`src/rtl/cdec8_dbg_mon.sv`:
```
`default_nettype none
// ============================================================================
// Module   : cdec8_dbg_mon
// Purpose  : 8N1 serial debug monitor; reads CDEC8 resources over resad/resdt.
// Revision : 1.0  initial release
// ============================================================================
module cdec8_dbg_mon #(
   parameter int CLKS_PER_BIT = 434
) (
   input  logic       clock,
   input  logic       reset_N,
   input  logic       rxd,
   output logic       txd,
   output logic [7:0] resad,
   input  logic [7:0] resdt,
   output logic       busy,
   output logic       frm_err,
   output logic       cmd_drop
);
   localparam logic [15:0] c_bit_last  = 16'(CLKS_PER_BIT - 1);
   localparam logic [15:0] c_half_last = 16'(CLKS_PER_BIT / 2 - 1);

   typedef enum logic [1:0] {R_IDLE, R_START, R_DATA, R_STOP} rx_state_t;
   typedef enum logic [2:0] {S_IDLE, S_SETUP, S_SAMPLE, S_SEND, S_WAIT} seq_state_t;

   rx_state_t   r_rx_state;
   logic        r_rx_meta, r_rx_sync, r_rx_prev;
   logic [15:0] r_rx_cnt;
   logic [2:0]  r_rx_bit;
   logic [7:0]  r_rx_shift;
   logic        r_rx_valid;

   seq_state_t  r_seq_state;
   logic [3:0]  r_addr;
   logic        r_dump;
   logic        r_tx_active;
   logic [15:0] r_tx_cnt;
   logic [3:0]  r_tx_bit;
   logic [8:0]  r_tx_shift;
   logic        w_tx_done;

   assign w_tx_done = r_tx_active && (r_tx_bit == 4'd9) && (r_tx_cnt == c_bit_last);

   // Receiver: bit instants are timed from the synchronized falling edge.
   always_ff @(posedge clock) begin
      if (!reset_N) begin
         r_rx_meta  <= 1'b1;
         r_rx_sync  <= 1'b1;
         r_rx_prev  <= 1'b1;
         r_rx_state <= R_IDLE;
         r_rx_cnt   <= 16'd0;
         r_rx_bit   <= 3'd0;
         r_rx_shift <= 8'h00;
         r_rx_valid <= 1'b0;
         frm_err    <= 1'b0;
         cmd_drop   <= 1'b0;
      end else begin
         r_rx_meta  <= rxd;
         r_rx_sync  <= r_rx_meta;
         r_rx_prev  <= r_rx_sync;
         r_rx_valid <= 1'b0;
         frm_err    <= 1'b0;
         cmd_drop   <= 1'b0;
         case (r_rx_state)
            R_IDLE: begin
               if (r_rx_prev && !r_rx_sync) begin
                  r_rx_state <= R_START;
                  r_rx_cnt   <= 16'd0;
               end
            end
            R_START: begin
               if (r_rx_cnt == c_half_last) begin
                  r_rx_cnt   <= 16'd0;
                  r_rx_bit   <= 3'd0;
                  r_rx_state <= r_rx_sync ? R_IDLE : R_DATA;
               end else begin
                  r_rx_cnt <= r_rx_cnt + 16'd1;
               end
            end
            R_DATA: begin
               if (r_rx_cnt == c_bit_last) begin
                  r_rx_cnt   <= 16'd0;
                  r_rx_shift <= {r_rx_sync, r_rx_shift[7:1]};
                  if (r_rx_bit == 3'd7) r_rx_state <= R_STOP;
                  else                  r_rx_bit   <= r_rx_bit + 3'd1;
               end else begin
                  r_rx_cnt <= r_rx_cnt + 16'd1;
               end
            end
            R_STOP: begin
               if (r_rx_cnt == c_bit_last) begin
                  r_rx_cnt   <= 16'd0;
                  r_rx_state <= R_IDLE;
                  if (!r_rx_sync)  frm_err    <= 1'b1;
                  else if (busy)   cmd_drop   <= 1'b1;
                  else             r_rx_valid <= 1'b1;
               end else begin
                  r_rx_cnt <= r_rx_cnt + 16'd1;
               end
            end
            default: r_rx_state <= R_IDLE;
         endcase
      end
   end

   // Sequencer and transmitter; the idle-state accept performs the first setup
   // itself so resad is valid the cycle after the command is accepted.
   always_ff @(posedge clock) begin
      if (!reset_N) begin
         r_seq_state <= S_IDLE;
         r_addr      <= 4'h0;
         r_dump      <= 1'b0;
         resad       <= 8'h00;
         busy        <= 1'b0;
         txd         <= 1'b1;
         r_tx_active <= 1'b0;
         r_tx_cnt    <= 16'd0;
         r_tx_bit    <= 4'd0;
         r_tx_shift  <= 9'h1FF;
      end else begin
         if (r_tx_active) begin
            if (r_tx_cnt == c_bit_last) begin
               r_tx_cnt <= 16'd0;
               if (r_tx_bit == 4'd9) begin
                  r_tx_active <= 1'b0;
               end else begin
                  r_tx_bit   <= r_tx_bit + 4'd1;
                  txd        <= r_tx_shift[0];
                  r_tx_shift <= {1'b1, r_tx_shift[8:1]};
               end
            end else begin
               r_tx_cnt <= r_tx_cnt + 16'd1;
            end
         end

         case (r_seq_state)
            S_IDLE: begin
               if (r_rx_valid && (r_rx_shift <= 8'h0F)) begin
                  r_addr      <= r_rx_shift[3:0];
                  resad       <= r_rx_shift;
                  r_dump      <= 1'b0;
                  busy        <= 1'b1;
                  r_seq_state <= S_SAMPLE;
               end else if (r_rx_valid && (r_rx_shift == 8'hFF)) begin
                  r_addr      <= 4'h0;
                  resad       <= 8'h00;
                  r_dump      <= 1'b1;
                  busy        <= 1'b1;
                  r_seq_state <= S_SAMPLE;
               end
            end
            S_SETUP: begin
               resad       <= {4'h0, r_addr};
               r_seq_state <= S_SAMPLE;
            end
            S_SAMPLE: begin
               r_tx_shift  <= {1'b1, resdt};
               r_seq_state <= S_SEND;
            end
            S_SEND: begin
               r_tx_active <= 1'b1;
               r_tx_cnt    <= 16'd0;
               r_tx_bit    <= 4'd0;
               txd         <= 1'b0;
               r_seq_state <= S_WAIT;
            end
            S_WAIT: begin
               if (w_tx_done) begin
                  if (r_dump && (r_addr != 4'hF)) begin
                     r_addr      <= r_addr + 4'd1;
                     r_seq_state <= S_SETUP;
                  end else begin
                     busy        <= 1'b0;
                     r_seq_state <= S_IDLE;
                  end
               end
            end
            default: begin
               busy        <= 1'b0;
               r_seq_state <= S_IDLE;
            end
         endcase
      end
   end

endmodule
`default_nettype wire

```
`config.mk`:
```
export PLATFORM = ihp-sg13g2
export DESIGN_NAME = cdec8_dbg_mon
export DESIGN_NICKNAME = d
export VERILOG_FILES = /design/src/rtl/cdec8_dbg_mon.sv
export SDC_FILE = /design/constraint.sdc
export NUM_CORES = 1
export LEC_CHECK = 0
export ABC_AREA = 1
export BUFFER_PORTS_ARGS = -buffer_cell sg13g2_buf_2
export CAP_MARGIN = 30
export CORE_ASPECT_RATIO = 2
export CORE_MARGIN = 20
export CORE_UTILIZATION = 55
export DETAILED_ROUTE_END_ITERATION = 16
export PLACE_DENSITY = 0.76
export SETUP_SLACK_MARGIN = 0.5
export SLEW_MARGIN = 20
export SYNTH_ARGS = -nofsm -noshare
export SYNTH_HDL_FRONTEND = slang
export SYNTH_SLANG_ARGS = --single-unit
```
`constraint.sdc`:
```
create_clock -name clock -period 1.5 [get_ports clock]
set_input_delay 0.45 -clock clock [delete_from_list [all_inputs] [get_ports clock]]
set_output_delay 0.45 -clock clock [all_outputs]
set_load 0.03 [all_outputs]
```
Word-level counts from Yosys, hierarchy flattened
Index checks and enable logic that the tools add are counted.
{"block": "word_totals", "register_bits": 82, "output_inout_bits": 12, "word_cells": 138}
{"block": "op_classes", "muxes": 50, "eq_ne": 26, "add_sub_neg": 5, "reduce_logical": 33, "bitwise": 3, "n_lt_le_gt_ge": 1}
{"operator": "2-to-1 mux 16 bit", "count": 4}
{"operator": "2-to-1 mux 8 bit", "count": 6}
{"operator": "case mux 16 bit (3 select lines)", "count": 1}
{"operator": "adder 16 x 1 -> 16 bit, second input constant", "count": 2}
{"operator": "== test 16 x 9 -> 1 bit, second input constant", "count": 2}
{"operator": "2-to-1 mux 3 bit", "count": 6}
{"operator": "inequality test 2 bit, second input constant", "count": 9}
{"operator": "2-to-1 mux 1 bit", "count": 17}
{"operator": "== test 16 x 8 -> 1 bit, second input constant", "count": 1}
{"operator": "2-to-1 mux 4 bit", "count": 4}
{"operator": "case mux 8 bit (2 select lines)", "count": 1}
{"operator": "AND reduction 4 bit", "count": 4}
{"operator": "nonzero test 2 bit", "count": 8}
{"operator": "case mux 3 bit (5 select lines)", "count": 1}
{"operator": "2-to-1 mux 2 bit", "count": 6}
{"operator": "AND reduction 3 bit", "count": 4}
{"operator": "adder 4 x 1 -> 4 bit, second input constant", "count": 2}
{"operator": "== test 8 bit, second input constant", "count": 1}
{"operator": "<= comparator 8 x 4 -> 1 bit, second input constant", "count": 1}
{"operator": "case mux 2 bit (4 select lines)", "count": 1}
{"operator": "case mux 4 bit (2 select lines)", "count": 1}
{"operator": "AND reduction 2 bit", "count": 4}
{"operator": "== test 3 x 2 -> 1 bit, second input constant", "count": 2}
{"operator": "== test 3 bit, second input constant", "count": 2}
{"operator": "18 further kinds", "count": 28}

Longest topological paths before layout
Gate-level depths: netlist of the first run.
{"block": "logic_depth", "word_depth": 5, "mapped_depth": 12, "mapped_depth_nobuf": 12}

Worst setup path after synthesis of the first run
OpenSTA, ideal clock, no wires.
{"block": "synth_timing", "path_type": "register to register", "startpoint": "register r_tx_active", "endpoint": "register r_tx_cnt[15]", "setup_slack_ps": 229, "required_time_ps": 1382, "stages_incl_launch_ff": 11, "arrival_time_ps": 1153, "setup_ps": 118, "cell_sequence": "dfrbpq_1 > nand2_2 > nor3_2 > nand4_1 > nor3_2 > nand3_1 > nor2_2 > nand3_1 > nand2_2 > nand2_2 > nor2b_2"}
{"element": "from (decl)", "line": "36", "text": "logic r_tx_active;"}
{"element": "from (signal assigned)", "line": "116", "text": "r_tx_active <= 1'b0;"}
{"element": "from (signal assigned)", "line": "125", "text": "r_tx_active <= 1'b0;"}
{"element": "from (signal assigned)", "line": "161", "text": "r_tx_active <= 1'b1;"}
{"element": "to (signal assigned)", "line": "132", "text": "r_tx_cnt <= r_tx_cnt + 16'd1;"}
{"element": "to (decl)", "line": "37", "text": "logic [15:0] r_tx_cnt;"}

Final worst setup path of the first run
{"block": "layout_timing", "startpoint": "register r_rx_cnt[0]", "endpoint": "register r_rx_cnt[15]"}
{"block": "layout_via", "elab_chain_len": 3, "elab_cells_between_ends": 6}
{"element": "from (decl)", "line": "28", "text": "logic [15:0] r_rx_cnt;"}
{"element": "from (signal assigned)", "line": "77", "text": "r_rx_cnt <= r_rx_cnt + 16'd1;"}
{"element": "from (signal assigned)", "line": "87", "text": "r_rx_cnt <= r_rx_cnt + 16'd1;"}
{"element": "from (signal assigned)", "line": "98", "text": "r_rx_cnt <= r_rx_cnt + 16'd1;"}
{"element": "adder 16 x 1 -> 16 bit (tied with other cells)", "line": "77, 87, 98"}
{"element": "2-to-1 mux 16 bit, on equally long branches", "line": "72, 81, 91"}
{"element": "case mux 16 bit (3 select lines) *", "line": "64", "text": "case (r_rx_state)"}
Mark *: on every way between the ends. The rest lies on a longest branch, timed or not.
A chain may end at the register's enable or synchronous reset.

==> out/qor.json, run 1 <==
{
  "detailed_routing": {
    "metal3WireLength_um": 4840,
    "drt_first_iter_violations": 304,
    "routed-wl-metal4_um": 1820,
    "ant_nets": 0,
    "detail_route.wirelength.metal2_um": 10800,
    "via_count": 4307,
    "post_drt_via_cell_ratio": 5.75,
    "post_drt_wl_per_cell_um": 23.3,
    "route.detailed.drc": 0,
    "drt_first_pass_iters": 5,
    "detail_route.wirelength_um": 17400
  },
  "worst_setup_path": {
    "slowest_delay_ns": 0.22,
    "worstReg2RegEnd": "r_rx_cnt[15]",
    "cp_cell_sequence": "inv_1 -> nor3_2 -> nand2_2 -> nor3_2 -> nand2_2 -> nor2_2 -> nand2_2 -> inv_4 -> nand3_1 -> buf_1 -> nor2b_2 -> nor3_2",
    "critical_path_peak_fanout": 5,
    "crit_path_start": "r_rx_cnt[0]",
    "worstSetupEndpointType": "register",
    "critical_path_required_ns": 1.67,
    "setup.reg_to_reg.worst_slack_ns": -0.02,
    "critPathKind": "reg -> reg",
    "crit_end": "r_rx_cnt[15]",
    "slowest_stage": "sg13g2_dfrbpq_2",
    "cp-start-kind": "register",
    "worst-r2r-cell-count": 12,
    "timing.rr.start": "r_rx_cnt[0]",
    "critPathArrivalTime_ns": 1.69
  },
  "clock_network": {
    "root_buffer": "sg13g2_buf_8",
    "tritoncts": "built",
    "post_cts_hold_buffer_count": 0,
    "cts.htree.levels": 4,
    "clk_path_buf_depth": 2,
    "tritoncts.num_buffers": 17,
    "clk_pin_slew_worst_paths_ns": 0.03,
    "cts.sinks": 78,
    "worst_skew_pair.late_latency_ns": 0.30
  },
  "cells_and_area": {
    "finalInstanceArea_um2": 10700,
    "stdcell_count": 749,
    "areaGrowthSynthToFinish_pct": 48.1,
    "post_route_cells_drive_above_1_share": 0.340,
    "multiInputGateArea_um2": 3390,
    "layout.filler_cells": 441,
    "num-nets-final": 747,
    "flip_flop_and_latch_area_um2": 3880,
    "diodes": 0
  },
  "synthesis": {
    "synthesis.area_um2": 7260,
    "synth-seq-area-share": 0.527,
    "yosys.area.top_type_share": 0.527,
    "yosys_warnings": 1,
    "post_synth_inst_count": 497,
    "synth_cell_type_count": 27,
    "synthTopCellsByCount": "78 x sg13g2_dfrbpq_1, 74 x sg13g2_inv_1, 69 x sg13g2_nor2_1, 54 x sg13g2_nand2_1, 46 x sg13g2_a21oi_1",
    "ys_ff_latch": 78,
    "synth_area_leaders": "sg13g2_dfrbpq_1 53%, sg13g2_nor2_1 6.9%, sg13g2_a21oi_1 5.8%",
    "mean_syn_cell_area_um2": 14.6,
    "synth_top_area_cell": "sg13g2_dfrbpq_1",
    "post-synth-top-count-cell": "sg13g2_dfrbpq_1",
    "synth-main-ff-cell": "sg13g2_dfrbpq_1"
  },
  "die": {
    "rows": 42,
    "chipHeight_um": 202,
    "coreArea_um2": 12800,
    "die-width_um": 121,
    "tapcell.inserted": 0,
    "initial_utilization": 0.567,
    "fp.dieArea_um2": 24500,
    "num_io_pins": 23
  },
  "pwr": {
    "vdd.ir_drop.worst_uv": 9040,
    "power-per-cell-area_nw_per_um2": 510,
    "power.leakage_nw": 221,
    "design_power_total_mw": 5.48
  },
  "grt": {
    "initial_antenna_violation_count": 0,
    "grt_pass1_wl_um": 23900,
    "gr-usage-all-layers": 0.0893,
    "maximum_number_of_pins_on_one_net_before_global_route_repair": 17,
    "overflow": 0,
    "via_count_of_the_first_global_routing_pass": 3624
  },
  "timing": {
    "fin_worst_skew_ns": 0.00756,
    "setup_viol_count_final": 1,
    "period_needed_ns": 1.52,
    "period_share": 1.01,
    "achievable-frequency_mhz": 659,
    "grt_setup_unrepaired": "true",
    "setup-tns-final_ns": -0.0164,
    "setup_slack_ns": -0.0164,
    "final-hold-violation-count": 0,
    "max_transition_viols_final": 0,
    "worstMarginPinSlew_ns": 0.275,
    "pins_over_their_fanout_limit": 1,
    "worst_max_slew_margin_expressed_relative_to_the_limit": 0.890
  },
  "outcome": {
    "violations": "max-fanout violations, negative setup slack",
    "outcome": "finished, violations left"
  },
  "placed_design": {
    "instance_count_after_placement_with_tap_cells_included": 591,
    "detailed_place.area_um2": 8110,
    "gp_congestion": 0.460,
    "half_perimeter_wire_length_after_detailed_placement_um": 9700,
    "io_buffers": 18
  },
  "job": {
    "cap_viol_max_count": 0
  },
  "hold_path": {
    "worst_hold_path_type": "reg -> reg"
  }
}
## metal layers
layer,track usage,share of wire
Metal5,0,0
Metal4,0.00766,0.10
Metal3,0.0899,0.28
Metal2,0.280,0.62
## worst max-delay path: cells and delay by family, from the launching register on
kind / cells / cell delay (ns)
buffers and inverters: 3 / 0.25
flip-flops: 1 / 0.22
AND/OR/NAND/NOR: 9 / 0.91
## power by group
part	total (mW)	switching [mW]	internal (mW)
Combinational	0.250	0.162	0.0877
Sequential	2.82	0.0166	2.81
Clock	2.41	0.712	1.70
## stage by stage
stage / util / hold slack, ns / setup WS (ns)
2_1_floorplan: - / 0.247 / 0.253
5_1_grt: 0.839 / 0.302 / -0.0841
4_1_cts: 0.782 / 0.274 / 0.176
6_report: 0.839 / 0.289 / -0.0164
3_5_place_dp: 0.634 / 0.270 / 0.0656
3_3_place_gp: 0.634 / 0.266 / 0.144
## kinds of logic after synthesis
kind of cell	Yosys count	synth area share
other cells	2	0.00200
flops	78	0.527
compound gates	83	0.108
xor+xnor	7	0.0140
simple gates	232	0.272
buf+inv	95	0.0773
## layout make-up
| type | count | area share |
|---|---|---|
| Clock buffer | 30 | 0.0785 |
| Sequential cell | 78 | 0.361 |
| Tie cell | 82 | 0.0554 |
| Timing Repair Buffer | 159 | 0.142 |
| Multi-Input combinational cell | 322 | 0.316 |
| Inverter | 76 | 0.0464 |
| Clock inverter | 2 | 0.00101 |
## cell usage in the layout, fill, tap and decap left out, drive strengths merged, types with 11 or more instances in the layout
cell / n
inv: 78
nand2: 59
tiehi: 78
nand3: 23
o21ai: 29
dfrbpq: 78
nor3: 44
a21oi: 46
nor2: 72
buf: 189
nand4: 12
nor2b: 11
## flip-flops by register name, indices dropped and copies added, names as in the netlist
register,count
r_rx_cnt,16
r_tx_cnt,16
r_rx_shift,8
r_tx_shift,8
r_addr,4
r_tx_bit,4
resad,4
r_rx_bit,3
r_seq_state,3
r_rx_state,2
busy,1
cmd_drop,1
frm_err,1
r_dump,1
r_rx_meta,1
r_rx_prev,1
r_rx_sync,1
r_rx_valid,1
r_tx_active,1
txd,1
## timing repair
item	in CTS	in global routing
cloned	0	0
setup buffers	80	46
pin swaps	38	51
gates resized for setup	108	83
setup endpoints to repair	78	80
## how the worst min path moves through the flow
stage	start	endpoint	slack, ns	cells after the start
after global placement	r_rx_sync	frm_err	0.27	1
after CTS	r_rx_sync	frm_err	0.27	1
after detailed placement	r_rx_sync	frm_err	0.27	1
after global routing	r_rx_sync	frm_err	0.30	1
final	r_rx_meta	r_rx_sync	0.29	1
after floorplan	r_rx_sync	frm_err	0.25	1
Note: power is estimated with default switching activity, not from simulation.
==> inputs of run 2 (changes only) <==
--- a/config.mk
+++ b/config.mk
@@ -12,6 +12,7 @@
 export CORE_MARGIN = 20
 export CORE_UTILIZATION = 55
 export DETAILED_ROUTE_END_ITERATION = 16
+export GPL_TIMING_DRIVEN = 0
 export PLACE_DENSITY = 0.76
 export SETUP_SLACK_MARGIN = 0.5
 export SLEW_MARGIN = 20
==> run 2 against run 1 <==
  * The run still ends with max-fanout violations, negative setup slack unresolved
  * Wire length grew 15%
  * Clock-buffer cell count shrank 2
  * Register-to-register slack lost 0.06 ns
  * Total power grew 0.76%
  * Worst hold slack lost 0.018 ns
  * Sequential share of layout area shrank 2.1 points
  * Critical endpoint is now r_dump
  * Highest routed layer unchanged
==> out/qor.json, run 2 (synthesized netlist as in run 1, its figures left out) <==
{
  "outcome": {
    "outcome": {"value": "finished, violations left", "change": "unchanged"},
    "violations": {"value": "max-fanout violations, negative setup slack", "change": "unchanged"}
  },
  "worst_setup_path": {
    "cp-start-kind": {"value": "register", "change": "unchanged"},
    "worst-r2r-cell-count": {"value": 9, "change": "was 12"},
    "critical_path_peak_fanout": {"value": 3, "change": "was 5"},
    "worstSetupEndpointType": {"value": "register", "change": "unchanged"},
    "setup.reg_to_reg.worst_slack": {"value": -0.08, "unit": "ns", "change": "was -0.02 ns"},
    "critPathArrivalTime": {"value": 1.73, "unit": "ns", "change": "was 1.69 ns"},
    "cp_cell_sequence": {"value": "inv_1 -> nand4_1 -> nor2_2 -> nand3_1 -> o21ai_1 -> nand2_2 -> inv_2 -> nand4_1 -> a21oi_1", "change": "was inv_1 -> nor3_2 -> nand2_2 -> nor3_2 -> nand2_2 -> nor2_2 -> nand2_2 -> inv_4 -> nand3_1 -> buf_1 -> nor2b_2 -> nor3_2"},
    "timing.rr.start": {"value": "r_tx_cnt[6]", "change": "was r_rx_cnt[0]"},
    "worstReg2RegEnd": {"value": "r_dump", "change": "was r_rx_cnt[15]"},
    "slowest_stage": {"value": "sg13g2_o21ai_1", "change": "was sg13g2_dfrbpq_2"},
    "critical_path_required": {"value": 1.65, "unit": "ns", "change": "was 1.67 ns"},
    "worst_path_most_repeated_cell": "sg13g2_nand4_1",
    "slowest_delay": {"value": 0.23, "unit": "ns", "change": "was 0.22 ns"},
    "critPathKind": {"value": "reg -> reg", "change": "unchanged"}
  },
  "pwr": {
    "combinational_cell_fraction_of_total_power": {"value": 0.051, "change": "was 0.046"},
    "power.leakage": {"value": 208, "unit": "nW", "change": "was 221 nW"},
    "power.net_switching": {"value": 0.939, "unit": "mW", "change": "was 0.891 mW"},
    "vdd.ir_drop.worst": {"value": 23000, "unit": "uV", "change": "was 9040 uV"},
    "p_clk_frac": {"value": 0.440, "change": "was 0.439"},
    "switching_fraction_of_total_power": {"value": 0.170, "change": "was 0.163"},
    "power.sequential.fraction": {"value": 0.510, "change": "was 0.515"},
    "power.internal": {"value": 4.58, "unit": "mW", "change": "was 4.59 mW"},
    "power-per-cell-area": {"value": 486, "unit": "nW/um^2", "change": "was 510 nW/um^2"}
  },
  "grt": {
    "grt_pass1_wl": {"value": 25300, "unit": "um", "change": "was 23900 um"},
    "use_metal3": {"value": 0.101, "change": "was 0.0899"},
    "via_count_of_the_first_global_routing_pass": {"value": 3861, "change": "was 3624"},
    "grt_util_metal4": {"value": 0.00916, "change": "was 0.00766"},
    "overflow": {"value": 0, "change": "unchanged"},
    "gr-usage-metal2": {"value": 0.286, "change": "was 0.280"},
    "maximum_number_of_pins_on_one_net_before_global_route_repair": {"value": 17, "change": "unchanged"},
    "gr-usage-all-layers": {"value": 0.0941, "change": "was 0.0893"},
    "global_route.peak_usage_layer": {"value": "Metal2", "change": "unchanged"},
    "initial_antenna_violation_count": {"value": 0, "change": "unchanged"}
  },
  "placed_design": {
    "half_perimeter_wire_length_after_detailed_placement": {"value": 10100, "unit": "um", "change": "was 9700 um"},
    "instance_count_after_placement_with_tap_cells_included": {"value": 603, "change": "was 591"},
    "io_buffers": {"value": 17, "change": "was 18"},
    "gp_congestion": {"value": 0.460, "change": "about the same"}
  },
  "detailed_routing": {
    "via_count": {"value": 4704, "change": "was 4307"},
    "ant_nets": {"value": 0, "change": "unchanged"},
    "detail_route.wirelength": {"value": 20100, "unit": "um", "change": "was 17400 um"},
    "drt_first_pass_iters": {"value": 4, "change": "was 5"},
    "post_drt_wl_per_cell": {"value": 25.8, "unit": "um", "change": "was 23.3 um"},
    "drt_first_iter_violations": {"value": 451, "change": "was 304"},
    "post_drt_via_cell_ratio": {"value": 6.02, "change": "was 5.75"},
    "route.detailed.drc": {"value": 0, "change": "unchanged"}
  },
  "timing": {
    "final-hold-violation-count": {"value": 0, "change": "unchanged"},
    "period_needed": {"value": 1.58, "unit": "ns", "change": "was 1.52 ns"},
    "worstMarginPinSlew": {"value": 0.271, "unit": "ns", "change": "was 0.275 ns"},
    "fin_worst_skew": {"value": 0.00824, "unit": "ns", "change": "was 0.00756 ns"},
    "period_share": {"value": 1.05, "change": "was 1.01"},
    "grt_setup_unrepaired": {"value": "true", "change": "unchanged"},
    "fin_hold_ws": {"value": 0.272, "unit": "ns", "change": "was 0.289 ns"},
    "setup_viol_count_final": {"value": 9, "change": "was 1"},
    "max_transition_viols_final": {"value": 0, "change": "unchanged"},
    "achievable-frequency": {"value": 634, "unit": "MHz", "change": "was 659 MHz"},
    "setup_slack": {"value": -0.0785, "unit": "ns", "change": "was -0.0164 ns"},
    "worst_max_slew_margin_expressed_relative_to_the_limit": {"value": 0.892, "change": "was 0.890"},
    "pins_over_their_fanout_limit": {"value": 1, "change": "unchanged"}
  },
  "cells_and_area": {
    "stdcell_count": {"value": 781, "change": "was 749"},
    "mostFrequentLayoutCell": {"value": "sg13g2_buf_1", "change": "unchanged"},
    "post_route_cells_drive_above_1_share": {"value": 0.376, "change": "was 0.340"},
    "flip_flop_and_latch_area": {"value": 3870, "unit": "um^2", "change": "was 3880 um^2"},
    "num-nets-final": {"value": 781, "change": "was 747"},
    "layout.filler_cells": {"value": 364, "change": "was 441"},
    "diodes": {"value": 0, "change": "unchanged"},
    "areaGrowthSynthToFinish": {"value": 56.6, "unit": "%", "change": "was 48.1%"},
    "layout_common_cells": {"value": "125 x sg13g2_buf_1, 78 x sg13g2_tiehi, 50 x sg13g2_dfrbpq_1", "change": "was 119 x sg13g2_buf_1, 78 x sg13g2_tiehi, 45 x sg13g2_inv_1"},
    "reg.largest.list": {"value": "r_rx_cnt x16, r_tx_cnt x16", "change": "unchanged"},
    "multiInputGateArea": {"value": 3470, "unit": "um^2", "change": "was 3390 um^2"}
  },
  "clock_network": {
    "worst_skew_pair.late_latency": {"value": 0.30, "unit": "ns", "change": "about the same"},
    "root_buffer": {"value": "sg13g2_buf_8", "change": "unchanged"},
    "cts.htree.levels": {"value": 4, "change": "unchanged"},
    "clk_path_buf_depth": {"value": 2, "change": "unchanged"},
    "cts.sinks": {"value": 78, "change": "unchanged"},
    "clk_pin_slew_worst_paths": {"value": 0.03, "unit": "ns", "change": "about the same"},
    "tritoncts": {"value": "built", "change": "unchanged"},
    "tritoncts.num_buffers": {"value": 17, "change": "unchanged"}
  },
  "die": {
    "num_io_pins": {"value": 23, "change": "unchanged"},
    "coreArea": {"value": 12800, "unit": "um^2", "change": "unchanged"},
    "fp.dieArea": {"value": 24500, "unit": "um^2", "change": "unchanged"},
    "die-width": {"value": 121, "unit": "um", "change": "unchanged"},
    "initial_utilization": {"value": 0.567, "change": "unchanged"},
    "tapcell.inserted": {"value": 0, "change": "unchanged"},
    "chipHeight": {"value": 202, "unit": "um", "change": "unchanged"},
    "rows": {"value": 42, "change": "unchanged"}
  },
  "job": {
    "cap_viol_max_count": {"value": 0, "change": "unchanged"}
  },
  "hold_path": {
    "min_delay_worst_endpoint": {"value": "r_rx_sync", "change": "unchanged"},
    "worst_hold_path_type": {"value": "reg -> reg", "change": "unchanged"},
    "hold_crit_depth": {"value": 1, "change": "unchanged"},
    "hold_start": {"value": "r_rx_meta", "change": "unchanged"}
  }
}
[run 2: changes by cell type in the layout (fill, tap and decap cells not counted), sizes merged]
cell	change
buf	+32
[run 2: per-stage QoR]
stage	area [um^2]	util	TNS, ns	power [mW]	setup slack [ns]
finish	11400	0.887	-0.239	5.52	-0.0785
CTS	10500	0.819	0	5.44	0.148
global route	11400	0.887	-1.37	5.64	-0.180
floorplan	8060	-	0	2.96	0.253
detailed placement	8280	0.647	-0.201	3.01	-0.0726
global placement	8210	0.641	0	3.00	0.0451
[run 2: area by class of cell]
cell class	count	share of cell area
flip-flops and latches	78	0.341
clock buffers	28	0.0730
plain buffers	19	0.0208
multi-input cells	322	0.306
tie cells	82	0.0524
clock inverters	2	0.000958
inverters	76	0.0444
repair buffers	174	0.162
[run 2: timing repair]
item	4_1_cts	5_1_grt
cloned	0	0
resized for setup	118	118
endpoints found under the setup margin	75	83
hold buffers	0	0
pin swaps	49	56
setup buffers	108	40
endpoints found under the hold margin	0	0
[run 2: worst max-delay path: cells and delay by family, from the launching register on]
kind                   cells  cell delay [ns]
AOI/OAI and AO/OA          2             0.37
buffers and inverters      2             0.12
DFF                        1             0.20
and+or+nand+nor            5             0.74
[run 2: power groups by stage]
| stage | sequential, mW | clock [mW] | combinational, mW |
|---|---|---|---|
| after floorplan | 2.83 | 0 | 0.131 |
| after global placement | 2.83 | 0 | 0.174 |
| after detailed placement | 2.83 | 0 | 0.180 |
| after CTS | 2.81 | 2.41 | 0.217 |
| after global routing | 2.81 | 2.52 | 0.299 |
| final | 2.81 | 2.43 | 0.279 |
[run 2: worst max path at each step]
stage,startpoint,to,slack (ns),cells after the start
after global placement,r_tx_active,r_tx_cnt[15],0.05,10
after detailed placement,r_rx_cnt[7],r_rx_shift[6],-0.07,10
final,r_tx_cnt[6],r_dump,-0.08,9
after floorplan,r_tx_active,r_tx_cnt[15],0.25,10
after global routing,r_tx_cnt[6],r_dump,-0.18,9
after CTS,r_tx_cnt[0],r_tx_cnt[15],0.15,11
[run 2: layer usage]
| layer | wire, um | vias up |
|---|---|---|
| Metal1 | - | 2170 |
| Metal2 | 11400 | 2163 |
| Metal3 | 5870 | 371 |
| Metal4 | 2810 | 0 |
| Metal5 | 0 | - |
==> inputs of run 3 (changes only) <==
--- a/config.mk
+++ b/config.mk
@@ -13,8 +13,8 @@
 export CORE_UTILIZATION = 55
 export DETAILED_ROUTE_END_ITERATION = 16
 export GPL_TIMING_DRIVEN = 0
-export PLACE_DENSITY = 0.76
-export SETUP_SLACK_MARGIN = 0.5
+export PLACE_DENSITY = 0.75
+export SETUP_SLACK_MARGIN = 0.15
 export SLEW_MARGIN = 20
 export SYNTH_ARGS = -nofsm -noshare
 export SYNTH_HDL_FRONTEND = slang
==> run 3 against run 2 <==
  * The flow finishes with violations (max-fanout violations)
  * Sequential power barely moved
  * Fmax rose by 6.0%
  * Sequential share of layout area rose by 4.0 points
  * Setup slack improved by 0.089 ns
  * Critical path type unchanged
  * Critical endpoint is now r_tx_cnt[1]
  * Largest cell class unchanged
  * Largest power group unchanged
==> out/qor.json, run 3 (synthesized netlist as in run 1, its figures left out) <==
{
  "timing": {
    "period_needed": {"value": 1.49, "unit": "ns", "change": "was 1.58 ns"},
    "period_share": {"value": 0.993, "change": "was 1.05"},
    "grt_setup_unrepaired": {"value": "true", "change": "unchanged"},
    "max_transition_viols_final": {"value": 0, "change": "unchanged"},
    "worst_max_slew_margin_expressed_relative_to_the_limit": {"value": 0.904, "change": "was 0.892"},
    "final-hold-violation-count": {"value": 0, "change": "unchanged"},
    "worstMarginPinSlew": {"value": 0.241, "unit": "ns", "change": "was 0.271 ns"},
    "pins_over_their_fanout_limit": {"value": 1, "change": "unchanged"},
    "achievable-frequency": {"value": 671, "unit": "MHz", "change": "was 634 MHz"},
    "fin_worst_skew": {"value": 0.00893, "unit": "ns", "change": "was 0.00824 ns"},
    "setup_viol_count_final": {"value": 0, "change": "was 9"}
  },
  "worst_setup_path": {
    "critical_path_peak_fanout": {"value": 4, "change": "was 3"},
    "cp_cell_sequence": {"value": "inv_4 -> buf_8 -> buf_8 -> buf_8 -> buf_1 -> buf_1 -> buf_1 -> buf_1 -> buf_1 -> buf_1 -> buf_1 -> buf_1 -> buf_2 -> buf_1 -> buf_2 -> xnor2_1 -> nor2_2", "change": "was inv_1 -> nand4_1 -> nor2_2 -> nand3_1 -> o21ai_1 -> nand2_2 -> inv_2 -> nand4_1 -> a21oi_1"},
    "worst_path_most_repeated_cell": {"value": "sg13g2_buf_1", "change": "was sg13g2_nand4_1"},
    "critical_path_required": {"value": 1.67, "unit": "ns", "change": "was 1.65 ns"},
    "setup.reg_to_reg.worst_slack": {"value": 0.01, "unit": "ns", "change": "was -0.08 ns"},
    "critPathKind": {"value": "reg -> reg", "change": "unchanged"},
    "cp-start-kind": {"value": "register", "change": "unchanged"},
    "worstSetupEndpointType": {"value": "register", "change": "unchanged"},
    "worstReg2RegEnd": {"value": "r_tx_cnt[1]", "change": "was r_dump"},
    "critPathArrivalTime": {"value": 1.66, "unit": "ns", "change": "was 1.73 ns"},
    "worst-r2r-cell-count": {"value": 17, "change": "was 9"},
    "slowest_delay": {"value": 0.20, "unit": "ns", "change": "was 0.23 ns"},
    "timing.rr.start": {"value": "r_tx_cnt[1]", "change": "was r_tx_cnt[6]"},
    "crit_path_start": {"value": "r_tx_cnt[1]", "change": "was r_tx_cnt[6]"},
    "slowest_stage": {"value": "sg13g2_dfrbpq_2", "change": "was sg13g2_o21ai_1"},
    "cp_top_family": {"value": "buffers and inverters", "change": "was simple AND/OR/NAND/NOR gates"},
    "timing.critical_path.buf_inv": {"value": 15, "change": "was 2"}
  },
  "cells_and_area": {
    "layout.filler_cells": {"value": 509, "change": "was 364"},
    "reg.largest.list": {"value": "r_rx_cnt x16, r_tx_cnt x16", "change": "unchanged"},
    "flip_flop_and_latch_area": {"value": 3860, "unit": "um^2", "change": "was 3870 um^2"},
    "areaGrowthSynthToFinish": {"value": 39.4, "unit": "%", "change": "was 56.6%"},
    "diodes": {"value": 0, "change": "unchanged"},
    "fin_util": {"value": 0.790, "change": "was 0.887"},
    "num-nets-final": {"value": 735, "change": "was 781"},
    "post_route_cells_drive_above_1_share": {"value": 0.228, "change": "was 0.376"},
    "stdcell_count": {"value": 724, "change": "was 781"},
    "multiInputGateArea": {"value": 3120, "unit": "um^2", "change": "was 3470 um^2"},
    "layout_common_cells": {"value": "103 x sg13g2_buf_1, 78 x sg13g2_tiehi, 62 x sg13g2_inv_1", "change": "was 125 x sg13g2_buf_1, 78 x sg13g2_tiehi, 50 x sg13g2_dfrbpq_1"},
    "mostFrequentLayoutCell": {"value": "sg13g2_buf_1", "change": "unchanged"}
  },
  "pwr": {
    "vdd.ir_drop.worst": {"value": 7580, "unit": "uV", "change": "was 23000 uV"},
    "power-per-cell-area": {"value": 523, "unit": "nW/um^2", "change": "was 486 nW/um^2"},
    "power.internal": {"value": 4.46, "unit": "mW", "change": "was 4.58 mW"},
    "p_clk_frac": {"value": 0.429, "change": "was 0.440"},
    "power.leakage": {"value": 243, "unit": "nW", "change": "was 208 nW"},
    "power.net_switching": {"value": 0.837, "unit": "mW", "change": "was 0.939 mW"},
    "switching_fraction_of_total_power": {"value": 0.158, "change": "was 0.170"},
    "power.sequential.fraction": {"value": 0.531, "change": "was 0.510"},
    "combinational_cell_fraction_of_total_power": {"value": 0.040, "change": "was 0.051"}
  },
  "clock_network": {
    "tritoncts.num_buffers": {"value": 17, "change": "unchanged"},
    "clk_path_buf_depth": {"value": 2, "change": "unchanged"},
    "cts.sinks": {"value": 78, "change": "unchanged"},
    "clk_pin_slew_worst_paths": {"value": 0.03, "unit": "ns", "change": "about the same"},
    "cts.htree.levels": {"value": 4, "change": "unchanged"},
    "root_buffer": {"value": "sg13g2_buf_8", "change": "unchanged"},
    "worst_skew_pair.late_latency": {"value": 0.30, "unit": "ns", "change": "about the same"},
    "tritoncts": {"value": "built", "change": "unchanged"}
  },
  "detailed_routing": {
    "post_drt_via_cell_ratio": {"value": 5.68, "change": "was 6.02"},
    "post_drt_wl_per_cell": {"value": 21.8, "unit": "um", "change": "was 25.8 um"},
    "detail_route.wirelength": {"value": 15800, "unit": "um", "change": "was 20100 um"},
    "drt_first_iter_violations": {"value": 338, "change": "was 451"},
    "ant_nets": {"value": 0, "change": "unchanged"},
    "via_count": {"value": 4111, "change": "was 4704"},
    "route.detailed.drc": {"value": 0, "change": "unchanged"},
    "drt_first_pass_iters": {"value": 5, "change": "was 4"}
  },
  "die": {
    "initial_utilization": {"value": 0.567, "change": "unchanged"},
    "tapcell.inserted": {"value": 0, "change": "unchanged"},
    "chipHeight": {"value": 202, "unit": "um", "change": "unchanged"},
    "coreArea": {"value": 12800, "unit": "um^2", "change": "unchanged"},
    "die-width": {"value": 121, "unit": "um", "change": "unchanged"},
    "rows": {"value": 42, "change": "unchanged"},
    "num_io_pins": {"value": 23, "change": "unchanged"},
    "fp.dieArea": {"value": 24500, "unit": "um^2", "change": "unchanged"}
  },
  "grt": {
    "gr-usage-all-layers": {"value": 0.0842, "change": "was 0.0941"},
    "maximum_number_of_pins_on_one_net_before_global_route_repair": {"value": 17, "change": "unchanged"},
    "overflow": {"value": 0, "change": "unchanged"},
    "grt_pass1_wl": {"value": 22700, "unit": "um", "change": "was 25300 um"},
    "via_count_of_the_first_global_routing_pass": {"value": 3578, "change": "was 3861"},
    "initial_antenna_violation_count": {"value": 0, "change": "unchanged"}
  },
  "job": {
    "cap_viol_max_count": {"value": 0, "change": "unchanged"}
  },
  "hold_path": {
    "hold_crit_depth": {"value": 1, "change": "unchanged"},
    "worst_hold_path_type": {"value": "reg -> reg", "change": "unchanged"},
    "min_delay_worst_endpoint": {"value": "frm_err", "change": "was r_rx_sync"},
    "hold_start": {"value": "r_rx_sync", "change": "was r_rx_meta"}
  },
  "placed_design": {
    "half_perimeter_wire_length_after_detailed_placement": {"value": 9900, "unit": "um", "change": "was 10100 um"},
    "gp_congestion": {"value": 0.461, "change": "was 0.460"},
    "instance_count_after_placement_with_tap_cells_included": {"value": 603, "change": "unchanged"},
    "io_buffers": {"value": 17, "change": "unchanged"}
  },
  "outcome": {
    "outcome": {"value": "finished, violations left", "change": "unchanged"},
    "violations": {"value": "max-fanout violations", "change": "was max-fanout violations, negative setup slack"}
  }
}
==> run 3: worst max path at each step <==
stage	end	cells after the start
floorplan	r_tx_cnt[15]	10
global placement	r_tx_cnt[13]	6
detailed placement	r_tx_cnt[10]	7
CTS	r_tx_cnt[15]	10
global route	r_tx_cnt[1]	17
finish	r_tx_cnt[1]	17
==> run 3: power groups by stage <==
| stage | Clock, mW | Combinational, mW | Sequential, mW |
|---|---|---|---|
| 3_5_place_dp | 0 | 0.168 | 2.83 |
| 5_1_grt | 2.38 | 0.235 | 2.81 |
| 4_1_cts | 2.29 | 0.172 | 2.81 |
| 6_report | 2.27 | 0.212 | 2.81 |
| 3_3_place_gp | 0 | 0.160 | 2.83 |
| 2_1_floorplan | 0 | 0.118 | 2.83 |
==> run 3: routing by layer <==
metal   vias up  track usage  wire, um
Metal3      217       0.0895      4470
Metal2     1829        0.262      9960
Metal4        2      0.00336      1300
Metal1     2063            -         -
Metal5        -            0        25
==> run 3: repair_timing <==
item	CTS	global route
cloned	0	0
hold buffers	0	0
resized for setup	29	100
setup buffers	71	31
endpoints found under the hold margin	0	0
pin swaps	23	47
setup endpoints to repair	30	47
==> run 3: metrics by stage <==
step	setup TNS [ns]	cell area, um^2	worst slack, ns	total power, mW	hold WS, ns
after floorplan	0	7840	0.229	2.95	0.247
after global placement	-0.225	7990	-0.0381	2.99	0.276
after detailed placement	-0.995	8060	-0.147	3.00	0.283
after CTS	0	9440	0.139	5.27	0.290
after global routing	-0.418	10100	-0.0650	5.42	0.300
final	0	10100	0.0102	5.29	0.285
==> run 3: area by class of cell <==
class / instances / area share
Buffer: 19 / 0.0160
Clock buffer: 17 / 0.0741
Tie cell: 82 / 0.0588
Multi-Input combinational cell: 322 / 0.308
Sequential cell: 78 / 0.381
Clock inverter: 2 / 0.00108
Timing Repair Buffer: 128 / 0.115
Inverter: 76 / 0.0452
